`config.mk`:
```
export PLATFORM = ihp-sg13g2
export DESIGN_NAME = riva_seq_div
export DESIGN_NICKNAME = d
export VERILOG_FILES = /design/src/rtl/riva_seq_div_pkg.sv /design/src/rtl/riva_lead_one.sv /design/src/rtl/riva_seq_div.sv
export SDC_FILE = /design/constraint.sdc
export NUM_CORES = 1
export LEC_CHECK = 0
export BUFFER_PORTS_ARGS = -buffer_cell sg13g2_buf_2
export CORE_ASPECT_RATIO = 2
export CORE_MARGIN = 18
export CORE_UTILIZATION = 50
export CTS_CLUSTER_DIAMETER = 60
export CTS_CLUSTER_SIZE = 5
export DETAILED_ROUTE_END_ITERATION = 6
export GPL_TIMING_DRIVEN = 1
export MAX_ROUTING_LAYER = Metal4
export PLACE_DENSITY = 0.74
export SETUP_SLACK_MARGIN = 0.05
export SYNTH_ARGS = -nofsm -noshare
export SYNTH_HDL_FRONTEND = slang
export SYNTH_SLANG_ARGS = --single-unit
```
`constraint.sdc`:
```
create_clock -name clk_i -period 4 [get_ports clk_i]
set_input_delay 1 -clock clk_i [delete_from_list [all_inputs] [get_ports clk_i]]
set_output_delay 1 -clock clk_i [all_outputs]
set_load 0.1 [all_outputs]
```
`src/rtl/riva_seq_div_pkg.sv`:
```
// Shared types and elaboration-time helpers for the riva divider datapaths.
// Holds the instruction tag type, divider FSM encoding and request record.
package riva_seq_div_pkg;

  localparam int VID_W   = 4;
  localparam int DIV_AW  = 20;
  localparam int DIV_BW  = 16;
  localparam int DIV_BPC = 1;

  typedef logic [VID_W-1:0] vid_t;

  typedef enum logic [1:0] {
    DIV_IDLE,
    DIV_CALC,
    DIV_DONE
  } div_state_e;

  typedef struct packed {
    logic [DIV_AW-1:0] a;
    logic [DIV_BW-1:0] b;
    vid_t              id;
  } div_req_t;

  // Ceiling log2 with a floor of 1, so a one-entry range still gets a bit.
  function automatic int custom_clog2(input int n);
    int r;
    int v;
    r = 0;
    v = 1;
    while (v < n) begin
      v = v * 2;
      r = r + 1;
    end
    return (r == 0) ? 1 : r;
  endfunction

  // Combinational 2^p / d, intended only for constant expressions.
  function automatic int div_power2_by_int(input int p, input int d);
    return (d == 0) ? 0 : (1 << p) / d;
  endfunction

endpackage

```
`src/rtl/riva_lead_one.sv`:
```
// Index of the most significant set bit of vec; 0 when vec is all zeros.
module riva_lead_one
  import riva_seq_div_pkg::*;
#(
  parameter int W  = 16,
  parameter int OW = custom_clog2(W)
) (
  input  logic [W-1:0]  vec,
  output logic [OW-1:0] idx
);

  // NOTE: every combinational output gets a default before any conditional
  // write; a path that leaves it unassigned would infer a latch.
  always_comb begin
    idx = '0;
    for (int i = 0; i < W; i++) begin
      if (vec[i]) idx = OW'(i);
    end
  end

endmodule

```
`src/rtl/riva_seq_div.sv`:
```
// Multi-cycle unsigned divider: quotient, remainder and divide-by-zero flag,
// with a one-cycle fast path for zero and power-of-two divisors.
module riva_seq_div
  import riva_seq_div_pkg::*;
#(
  parameter int AW  = DIV_AW,
  parameter int BW  = DIV_BW,
  parameter int BPC = DIV_BPC
) (
  input  logic          clk_i,
  input  logic          rst_i,
  input  logic          flush_i,
  input  logic          in_valid_i,
  output logic          in_ready_o,
  input  logic [AW-1:0] a_i,
  input  logic [BW-1:0] b_i,
  input  vid_t          id_i,
  output logic          out_valid_o,
  input  logic          out_ready_i,
  output logic [AW-1:0] q_o,
  output logic [BW-1:0] r_o,
  output logic          div_zero_o,
  output vid_t          id_o
);

  localparam int STEPS = AW / BPC;
  localparam int CW    = custom_clog2(STEPS + 1);
  localparam int LW    = custom_clog2(BW);
  localparam logic [CW-1:0] LAST = CW'(STEPS - 1);

  if (!(BPC == 1 || BPC == 2 || BPC == 4) || (AW % BPC) != 0) begin : g_bad_bpc
    $fatal(1, "riva_seq_div: BPC must be 1, 2 or 4 and divide AW");
  end

  typedef struct packed {
    logic [AW-1:0] a;
    logic [BW-1:0] b;
    vid_t          id;
  } req_t;

  div_state_e    state_q, state_d;
  logic [BW:0]   p_q, p_d, p_step;
  logic [AW-1:0] q_q, q_d, q_step;
  logic [BW-1:0] b_q, b_d;
  logic [BW-1:0] r_q, r_d;
  logic [CW-1:0] cnt_q, cnt_d;
  logic          dz_q, dz_d;
  vid_t          id_q, id_d;

  req_t          req;
  logic [LW-1:0] lead_idx;
  logic          b_pow2;
  logic          accept;

  assign req    = '{a: a_i, b: b_i, id: id_i};
  assign b_pow2 = ((req.b & (req.b - BW'(1))) == '0);

  riva_lead_one #(.W(BW), .OW(LW)) u_lead_one (
    .vec (req.b),
    .idx (lead_idx)
  );

  assign in_ready_o  = !rst_i && !flush_i &&
                       (state_q == DIV_IDLE || (state_q == DIV_DONE && out_ready_i));
  assign accept      = in_valid_i && in_ready_o;
  assign out_valid_o = (state_q == DIV_DONE);
  assign q_o         = q_q;
  assign r_o         = r_q;
  assign div_zero_o  = dz_q;
  assign id_o        = id_q;

  // NOTE: blocking assignments here chain the BPC restoring sub-steps within
  // one cycle; each iteration reads the value the previous one produced.
  always_comb begin
    p_step = p_q;
    q_step = q_q;
    for (int s = 0; s < BPC; s++) begin
      p_step = {p_step[BW-1:0], q_step[AW-1]};
      q_step = q_step << 1;
      if (p_step >= {1'b0, b_q}) begin
        p_step    = p_step - {1'b0, b_q};
        q_step[0] = 1'b1;
      end
    end
  end

  always_comb begin
    state_d = state_q;
    p_d     = p_q;
    q_d     = q_q;
    b_d     = b_q;
    r_d     = r_q;
    cnt_d   = cnt_q;
    dz_d    = dz_q;
    id_d    = id_q;

    unique case (state_q)
      DIV_IDLE: ;
      DIV_CALC: begin
        p_d   = p_step;
        q_d   = q_step;
        cnt_d = cnt_q + CW'(1);
        if (cnt_q == LAST) begin
          state_d = DIV_DONE;
          r_d     = p_step[BW-1:0];
        end
      end
      DIV_DONE: if (out_ready_i) state_d = DIV_IDLE;
      default:  state_d = DIV_IDLE;
    endcase

    // A new request is classified identically whether it arrives in IDLE or
    // on the cycle a finished result leaves DONE.
    if (accept) begin
      b_d   = req.b;
      id_d  = req.id;
      dz_d  = 1'b0;
      cnt_d = '0;
      if (req.b == '0) begin
        q_d     = '0;
        r_d     = BW'(req.a);
        dz_d    = 1'b1;
        state_d = DIV_DONE;
      end else if (b_pow2) begin
        q_d     = req.a >> lead_idx;
        r_d     = BW'(req.a) & (req.b - BW'(1));
        state_d = DIV_DONE;
      end else begin
        p_d     = '0;
        q_d     = req.a;
        state_d = DIV_CALC;
      end
    end

    if (flush_i) state_d = DIV_IDLE;
  end

  // NOTE: sequential state uses non-blocking assignments so every register
  // samples the pre-edge values regardless of statement order.
  always_ff @(posedge clk_i) begin
    if (rst_i) begin
      state_q <= DIV_IDLE;
      p_q     <= '0;
      q_q     <= '0;
      b_q     <= '0;
      r_q     <= '0;
      cnt_q   <= '0;
      dz_q    <= 1'b0;
      id_q    <= '0;
    end else begin
      state_q <= state_d;
      p_q     <= p_d;
      q_q     <= q_d;
      b_q     <= b_d;
      r_q     <= r_d;
      cnt_q   <= cnt_d;
      dz_q    <= dz_d;
      id_q    <= id_d;
    end
  end

endmodule

```
==> results.json, run 1 <==
{
  "status": "finished, violations left",
  "failed_checks": "max-fanout violations",
  "irDropWorstVdd_mv": 1.77,
  "die_w_um": 143,
  "min_path_cells": 2,
  "final_common_cell": "nand2_1",
  "ys_top_cells_by_area": "dfrbpq_1 34%, mux2_1 6.5%, nand2_1 6.4%",
  "clk_latency_ns": 0.29,
  "detail-route-antenna-nets": 0,
  "n_fill_cell": 1297,
  "dpl_cell_area_sq_um": 12500,
  "power_density_nw_per_um2": 177,
  "avgRoutedWirePerCell_um": 29.0,
  "design.die.area_sq_um": 35600,
  "wl_metal2_mm": 15.8,
  "grt_first_pass_wirelength_mm": 42.8,
  "dpl.hpwl_mm": 23.7,
  "fanout_violations": 1,
  "synthFlopType": "dfrbpq_1",
  "io_pins": 88,
  "yosysTopAreaCell": "dfrbpq_1",
  "synthDistinctLibCells": 37,
  "synth_top_cell_area_share_pct": 34.4,
  "crit_fanout": 8,
  "postCtsHoldBufs": 0,
  "worst-endpoint-arrival_ns": 3.24,
  "r2r_slack_ns": 1.27,
  "period_minus_slack_ns": 3.08,
  "cts_tree": "done",
  "area_growth_pct": 16.4,
  "syn_inst": 823,
  "grt_pass1_vias": 6073,
  "cts.repair.resized": 0,
  "max_freq_mhz": 325,
  "final.period_utilization_pct": 76.9,
  "min_to": "id_o[0]$_SDFFE_PP0P_",
  "setup_viol": 0,
  "track_usage_pct": 15.2,
  "gp_congestion": 0.713,
  "grt_antenna_before_repair": 0,
  "layout-drive-gt1-share_pct": 12.0,
  "rows": 56,
  "wirelength_mm": 28.6,
  "final_hold_viol_count": 0,
  "cts_root_buf": "buf_8",
  "maxUsedRoutingLayer": "Metal4",
  "clockBufferDepth": 2,
  "ff2ff_path_depth": 12,
  "yosysWarningCount": 1,
  "max_cap_viol_count": 0,
  "wl_metal3_mm": 9.62,
  "n_tap_cell": 0,
  "cts_made_buffers": 17,
  "postSynthAreaPerCell_sq_um": 13.9,
  "drtIter0Drc": 605,
  "portBuffers": 87,
  "dieHeight_um": 250,
  "cts_setup_buffers": 0,
  "cp-start-kind": "primary input",
  "skew_ns": 0.00510,
  "cts.sinks": 80,
  "ys_ff_latch": 80,
  "grt_max_degree": 17,
  "max_slew_margin_pct": 81.6,
  "num_vias": 6346,
  "netlist_area_sq_um": 11400,
  "final_cell_mix": "100 x nand2_1, 87 x buf_2, 80 x dfrbpq_1, 80 x tiehi, 78 x o21ai_1",
  "wl_metal4_mm": 3.14,
  "cp_data_required_time_ns": 4.17,
  "start_util_pct": 50.8,
  "core-area_sq_um": 22500,
  "min_from": "id_o[0]$_SDFFE_PP0P_",
  "ctsHtreeMaxLevel": 4,
  "fin_area_sq_um": 13300,
  "diodes": 0,
  "detail_route.vias_per_cell": 6.44,
  "grt_overflow": 0,
  "seq_area_frac_synth_pct": 34.4,
  "r2r_start": "b_q[0]$_SDFFE_PP0P_",
  "hold_path_class": "flip-flop to flip-flop",
  "worst_pin_slew_ns": 0.462,
  "tns_ns": 0,
  "crit_path_end_kind": "flip-flop",
  "drcViolationCount": 0,
  "dr.pass1.iters": 5,
  "clk_transition_reported_paths_ns": 0.03,
  "crit_type": "primary input to flip-flop",
  "layout.nets": 1033,
  "rsz0062_at_grt": "no",
  "r2r_end": "r_o[14]$_SDFF_PP0_",
  "slew_violations": 0,
  "p_leak_nw": 627
}
state kept, by name (all words and copies together) (netlist names):
register and cells:
b_q 16, cnt_q 5, div_zero_o 1, id_o 4
p_q 16, q_o 20, r_o 16, state_q 2
cells by family (layout without fill, tap and decap cells):
family	count (synthesis)	count (layout)	synth area share (%)
simple gates	326	326	25.0
compound gates	197	197	17.3
buf+inv	127	211	8.19
flops	80	80	34.4
mux	51	51	9.87
xor+xnor	41	41	5.22
other cells	1	80	0.0636
per-stage QoR:
step	setup slack [ns]	hold WS (ns)	power, mW	instances	util, %
2_1_floorplan	0.294	0.278	1.41	902	-
3_3_place_gp	0.761	0.287	1.49	969	55.8
3_5_place_dp	0.704	0.295	1.49	969	55.8
4_1_cts	1.01	0.304	2.36	986	59.1
5_1_grt	0.776	0.324	2.42	986	59.1
6_report	0.925	0.297	2.35	986	59.1
report_power, final:
group	internal [mW]	switching [mW]	total (mW)
clock	0.598	0.259	0.858
combinational	0.128	0.235	0.363
sequential	1.11	0.0135	1.13
cell usage after synthesis (4+ instances only):
cell and count:
or3_1 5, a21oi_1 70, nand3b_1 4, mux4_1 10, inv_1 49, nor4_1 10, and2_1 17, nand3_1 30
nor4_2 4, buf_2 18, a22oi_1 21, nor3_1 16, mux2_1 41, nor2b_1 18, buf_4 5, nand2b_1 28
a21o_1 5, nor2_1 61, nand4_1 5, or2_1 11, or4_1 4, nand2_1 100, xor2_1 11, xnor2_1 30
o21ai_1 78, a221oi_1 22, nor2_2 4, buf_1 52, dfrbpq_1 80
cell type report:
class	count	area, sq um	area share [%]
tie cells	80	581	4.38
repair buffers	144	1200	9.07
clock buffers	17	749	5.65
multi-input cells	615	6540	49.3
flip-flops and latches	80	3920	29.5
inverters	50	274	2.06
metal layers:
metal / vias up / track usage (%)
Metal5: - / -
Metal3: 355 / 12.8
Metal1: 3152 / -
Metal4: 0 / 2.02
Metal2: 2839 / 31.4
worst max-delay path by stage:
stage / to / slack [ns] / cells after the start / start
floorplan: q_o[12]$_SDFFE_PP0P_ / 0.29 / 11 / rst_i
global placement: p_q[2]$_SDFF_PP0_ / 0.76 / 14 / b_i[2]
detailed placement: p_q[6]$_SDFF_PP0_ / 0.70 / 14 / b_i[2]
CTS: p_q[7]$_SDFF_PP0_ / 1.01 / 14 / b_i[2]
global route: p_q[6]$_SDFF_PP0_ / 0.78 / 14 / b_i[2]
finish: p_q[6]$_SDFF_PP0_ / 0.92 / 14 / b_i[2]
worst max-delay path: stages:
cell     delay, ns
buf_2         0.08
buf_1         0.11
or4_1         0.30
nor3_2        0.20
nand3_1       0.24
a21o_1        0.17
o21ai_1       0.04
nand3_1       0.26
nor2b_1       0.22
buf_1         0.16
nor2_2        0.09
buf_1         0.21
o21ai_1       0.08
a21oi_1       0.07
No activity file was read; power rests on OpenSTA's default activity.
==> run 2, diff against run 1 <==
==> constraint.sdc (replaced) <==
create_clock -name clk_i -period 2.9 [get_ports clk_i]
set_input_delay 0.725 -clock clk_i [delete_from_list [all_inputs] [get_ports clk_i]]
set_output_delay 0.725 -clock clk_i [all_outputs]
set_load 0.1 [all_outputs]
==> run 2 against run 1 <==
Effect of this change:
- the flow still finishes with violations (max-fanout violations)
- routed wire length increased by 0.93%
- combinational power increased by 42%
- global-route usage is 0.11 points higher
==> results.json, run 2 (synthesized netlist as in run 1, its figures left out) <==
{
  "status": "finished, violations left",
  "failed_checks": "max-fanout violations",
  "track_usage_pct": 15.3,
  "clockBufferDepth": 2,
  "crit_path_end_kind": "flip-flop",
  "worst-endpoint-arrival_ns": 2.63,
  "final_hold_viol_count": 0,
  "core-area_sq_um": 22500,
  "io_pins": 88,
  "dpl.hpwl_mm": 23.9,
  "clk_latency_ns": 0.30,
  "layout.nets": 1044,
  "postCtsHoldBufs": 0,
  "r2r_slack_ns": 0.44,
  "avgRoutedWirePerCell_um": 28.9,
  "detail-route-antenna-nets": 0,
  "crit_type": "flip-flop to flip-flop",
  "cp_slowest_cell": "o21ai_1",
  "dieHeight_um": 250,
  "rsz0062_at_grt": "no",
  "skew_ns": 0.00747,
  "irDropWorstVdd_mv": 2.57,
  "cts_setup_buffers": 0,
  "worst_pin_slew_ns": 0.488,
  "cts_made_buffers": 17,
  "wirelength_mm": 28.8,
  "fanout_violations": 1,
  "cts.repair.resized": 0,
  "startpoint": "b_q[0]$_SDFFE_PP0P_",
  "r2r_start": "b_q[0]$_SDFFE_PP0P_",
  "detail_route.vias_per_cell": 6.49,
  "cpPeakStageDelay_ns": 0.25,
  "final_common_cell": "nand2_1",
  "p_leak_nw": 626,
  "grt_max_degree": 17,
  "die_w_um": 143,
  "cts_tree": "done",
  "area_growth_pct": 17.3,
  "cpMostUsedCell": "o21ai_1",
  "crit_end": "r_o[12]$_SDFF_PP0_",
  "cts.sinks": 80,
  "ff2ff_path_depth": 12,
  "grt_pass1_vias": 5946,
  "clk_transition_reported_paths_ns": 0.03,
  "final_cell_mix": "100 x nand2_1, 93 x buf_2, 80 x dfrbpq_1, 80 x tiehi, 78 x o21ai_1",
  "max_cap_viol_count": 0,
  "diodes": 0,
  "design.die.area_sq_um": 35600,
  "crit_fanout": 4,
  "n_tap_cell": 0,
  "final_util_pct": 59.6,
  "num_vias": 6471,
  "final.period_utilization_pct": 84.8,
  "path_cells": "nor2b_2 > a221oi_1 > o21ai_1 > a21oi_2 > o21ai_1 > nand4_1 > a221oi_1 > buf_1 > nor2_1 > and4_1 > or4_1 > o21ai_1",
  "start_util_pct": 50.8,
  "cts_root_buf": "buf_8",
  "rows": 56,
  "grt_antenna_before_repair": 0,
  "largest_register_ffs": 20,
  "portBuffers": 87,
  "slew_violations": 0,
  "max_freq_mhz": 406,
  "whs_ns": 0.297,
  "drcViolationCount": 0,
  "power_density_nw_per_um2": 244,
  "tns_ns": 0,
  "gp_congestion": 0.726,
  "ctsHtreeMaxLevel": 4,
  "hold_path_class": "flip-flop to flip-flop",
  "grt_first_pass_wirelength_mm": 42.9,
  "cp_data_required_time_ns": 3.07,
  "dr.pass1.iters": 5,
  "drtIter0Drc": 639,
  "period_minus_slack_ns": 2.46,
  "r2r_end": "r_o[12]$_SDFF_PP0_",
  "setup_viol": 0,
  "layout-drive-gt1-share_pct": 12.6,
  "max_slew_margin_pct": 80.5,
  "cp-start-kind": "flip-flop",
  "grt_overflow": 0
}
-- run 2: cell type report --
| type | instances | area, sq um |
|---|---|---|
| clock buffer | 17 | 749 |
| fill | 1271 | 9080 |
| inverter | 50 | 274 |
| multi-input combinational | 615 | 6550 |
| sequential | 80 | 3920 |
| tie | 80 | 581 |
| timing repair buffer | 155 | 1300 |
-- run 2: worst min path at each step --
stage | startpoint | end | slack [ns] | cells after the start
2_1_floorplan | b_q[13]$_SDFFE_PP0P_ | b_q[13]$_SDFFE_PP0P_ | 0.28 | 2
3_5_place_dp | id_o[2]$_SDFFE_PP0P_ | id_o[2]$_SDFFE_PP0P_ | 0.29 | 2
5_1_grt | id_o[1]$_SDFFE_PP0P_ | id_o[1]$_SDFFE_PP0P_ | 0.31 | 2
6_report | id_o[1]$_SDFFE_PP0P_ | id_o[1]$_SDFFE_PP0P_ | 0.30 | 2
3_3_place_gp | id_o[3]$_SDFFE_PP0P_ | id_o[3]$_SDFFE_PP0P_ | 0.29 | 2
4_1_cts | id_o[2]$_SDFFE_PP0P_ | id_o[2]$_SDFFE_PP0P_ | 0.30 | 2
-- run 2: power breakdown --
part	switching (mW)	internal [mW]
clock	0.369	0.825
combinational	0.335	0.183
sequential	0.0178	1.53
-- run 2: through the flow --
| stage | setup slack (ns) | std cells | area, sq um | power (mW) |
|---|---|---|---|---|
| floorplan | 0.141 | 902 | 12000 | 1.95 |
| global placement | 0.219 | 980 | 12600 | 2.07 |
| detailed placement | 0.224 | 980 | 12600 | 2.07 |
| CTS | 0.464 | 997 | 13400 | 3.27 |
| global route | 0.241 | 997 | 13400 | 3.37 |
| finish | 0.440 | 997 | 13400 | 3.26 |
-- run 2: routing by layer --
layer / track usage (%) / vias to the layer above / wire (um)
Metal4: 2.27 / 0 / 3750
Metal2: 31.7 / 2904 / 15500
Metal5: - / - / 0
Metal1: - / 3173 / -
Metal3: 12.6 / 394 / 9570
-- run 2: critical path: cells and delay by family (launching register included) --
family | cells | cell delay, ns
simple gates | 5 | 0.91
flops | 1 | 0.20
buf+inv | 1 | 0.18
compound gates | 6 | 1.04
==> run 3, diff against run 2 <==
--- a/config.mk
+++ b/config.mk
@@ -14,7 +14,7 @@
 export DETAILED_ROUTE_END_ITERATION = 6
 export GPL_TIMING_DRIVEN = 1
 export MAX_ROUTING_LAYER = Metal4
-export PLACE_DENSITY = 0.74
+export PLACE_DENSITY = 0.77
 export SETUP_SLACK_MARGIN = 0.05
 export SYNTH_ARGS = -nofsm -noshare
 export SYNTH_HDL_FRONTEND = slang
==> constraint.sdc (replaced) <==
create_clock -name clk_i -period 2 [get_ports clk_i]
set_input_delay 0.5 -clock clk_i [delete_from_list [all_inputs] [get_ports clk_i]]
set_output_delay 0.5 -clock clk_i [all_outputs]
set_load 0.1 [all_outputs]
==> run 3 against run 2 <==
Effect of this change:
- the flow finishes with violations (max-fanout violations, negative setup slack)
- sequential cell count unchanged
- via count up 15%
- critical path type unchanged
- cell area up 17%
==> results.json, run 3 (synthesized netlist as in run 1, its figures left out) <==
{
  "startpoint": "b_q[0]$_SDFFE_PP0P_",
  "min_path_cells": 2,
  "cp-start-kind": "flip-flop",
  "gp_congestion": 0.703,
  "path_cells": "nor2b_2 > a221oi_1 > o21ai_1 > a21oi_2 > o21ai_1 > buf_2 > nand4_1 > a221oi_1 > buf_2 > buf_8 > buf_1 > nor3_1 > xor2_1 > nor2_2 > nor2_2",
  "final_cell_mix": "175 x buf_1, 117 x buf_2, 93 x nand2_1, 80 x tiehi, 78 x o21ai_1",
  "drcViolationCount": 0,
  "worst_pin_slew_ns": 0.401,
  "fanout_violations": 1,
  "cts_made_buffers": 17,
  "slew_violations": 0,
  "detail-route-antenna-nets": 0,
  "dpl.hpwl_mm": 25.8,
  "rows": 56,
  "final.period_utilization_pct": 104,
  "grt_first_pass_wirelength_mm": 47.1,
  "layout-drive-gt1-share_pct": 20.5,
  "dp_cells": 1125,
  "cts_tree": "done",
  "power_frac_comb_pct": 21.2,
  "cp_slowest_cell": "o21ai_1",
  "crit_fanout": 3,
  "area_growth_pct": 36.9,
  "drtIter0Drc": 704,
  "fin_cells": 1172,
  "crit_path_end_kind": "flip-flop",
  "skew_ns": 0.00509,
  "n_fill_cell": 1086,
  "failed_checks": "max-fanout violations, negative setup slack",
  "grt_pass1_vias": 6631,
  "io_pins": 88,
  "dr.pass1.iters": 5,
  "cp_data_required_time_ns": 2.17,
  "hold_path_class": "flip-flop to flip-flop",
  "fin_area_sq_um": 15600,
  "tns_ns": -0.901,
  "cpLargestDelayFamily": "compound AO/OA/AOI/OAI gates",
  "wirelength_mm": 33.1,
  "avgRoutedWirePerCell_um": 28.2,
  "r2r_start": "b_q[0]$_SDFFE_PP0P_",
  "detail_route.vias_per_cell": 6.37,
  "period_minus_slack_ns": 2.09,
  "cts_root_buf": "buf_8",
  "cpPeakStageDelay_ns": 0.22,
  "status": "finished, violations left",
  "grt_max_degree": 17,
  "whs_ns": 0.296,
  "p_int_mw": 3.90,
  "setup_viol": 21,
  "power_density_nw_per_um2": 323,
  "max_slew_margin_pct": 84.0,
  "max_cap_viol_count": 0,
  "ff2ff_path_depth": 15,
  "rsz0062_at_grt": "yes",
  "n_tap_cell": 0,
  "swShare_pct": 22.5,
  "largest_register_ffs": 20,
  "design.die.area_sq_um": 35600,
  "diodes": 0,
  "dp_worst_setup_slack_ns": -0.331,
  "grt_antenna_before_repair": 0,
  "clk_latency_ns": 0.30,
  "start_util_pct": 50.8,
  "die_w_um": 143,
  "portBuffers": 87,
  "max_freq_mhz": 479,
  "layout.nets": 1219,
  "track_usage_pct": 16.8,
  "worst-endpoint-arrival_ns": 2.26,
  "dieHeight_um": 250,
  "power.switching_mw": 1.14,
  "setup_slack_ns": -0.0887,
  "final_util_pct": 69.5,
  "min_from": "id_o[1]$_SDFFE_PP0P_",
  "grt_overflow": 0,
  "critical_path_depth": 15,
  "fin_total_pwr_mw": 5.04,
  "final_common_cell": "buf_1",
  "pwr-share-clk_pct": 34.2,
  "clockBufferDepth": 2,
  "p_leak_nw": 541,
  "path_buf_inv": 4,
  "cts.sinks": 80,
  "irDropWorstVdd_mv": 11.1,
  "final_hold_viol_count": 0,
  "ctsHtreeMaxLevel": 4,
  "dpl_cell_area_sq_um": 13900,
  "clk_transition_reported_paths_ns": 0.03,
  "core-area_sq_um": 22500,
  "seqPwrFrac_pct": 44.6,
  "num_vias": 7462,
  "crit_type": "flip-flop to flip-flop"
}
==> run 3: cell count changes in the layout (fill, tap and decap cells not counted), sizes merged <==
cell / change
buf: +175
==> run 3: what timing repair did <==
| item | CTS | global route |
|---|---|---|
| setup buffers | 14 | 22 |
| setup endpoints to repair | 34 | 50 |
| gates resized for setup | 32 | 75 |
| hold buffers | 0 | 0 |
| pin swaps | 35 | 69 |
==> run 3: worst min-delay path, stage by stage, from the launching register on <==
cell and delay [ns]:
dfrbpq_1 0.17, nand2_1 0.03, a21oi_1 0.05
==> run 3: power by group through the flow <==
stage          clock network [mW]  logic, mW  registers (mW)
3_5_place_dp                    0      0.844            2.27
6_report                     1.72       1.07            2.25
5_1_grt                      1.81       1.13            2.25
3_3_place_gp                    0      0.830            2.26
2_1_floorplan                   0      0.478            2.35
4_1_cts                      1.74      0.945            2.25
==> run 3: routing by layer <==
layer	vias to the layer above	global-route usage [%]	routed length [um]	share of wire, %
Metal5	-	-	0	0
Metal2	3279	34.8	17100	52
Metal1	3528	-	-	-
Metal4	0	2.66	5330	16
Metal3	655	13.7	10700	32
==> run 3: worst paths after layout <==
check                         end  slack, ns
max             p_q[9]$_SDFF_PP0_      -0.09
min          id_o[1]$_SDFFE_PP0P_       0.30
max reg2reg     p_q[9]$_SDFF_PP0_      -0.09
min reg2reg  id_o[1]$_SDFFE_PP0P_       0.30
==> run 3: final cells by class <==
| type | instances | area, sq um | area share [%] |
|---|---|---|---|
| multi-input combinational | 615 | 6770 | 43.4 |
| tie | 80 | 581 | 3.72 |
| sequential | 80 | 3930 | 25.2 |
| inverter | 50 | 274 | 1.75 |
| clock buffer | 17 | 749 | 4.80 |
| timing repair buffer | 330 | 3300 | 21.2 |
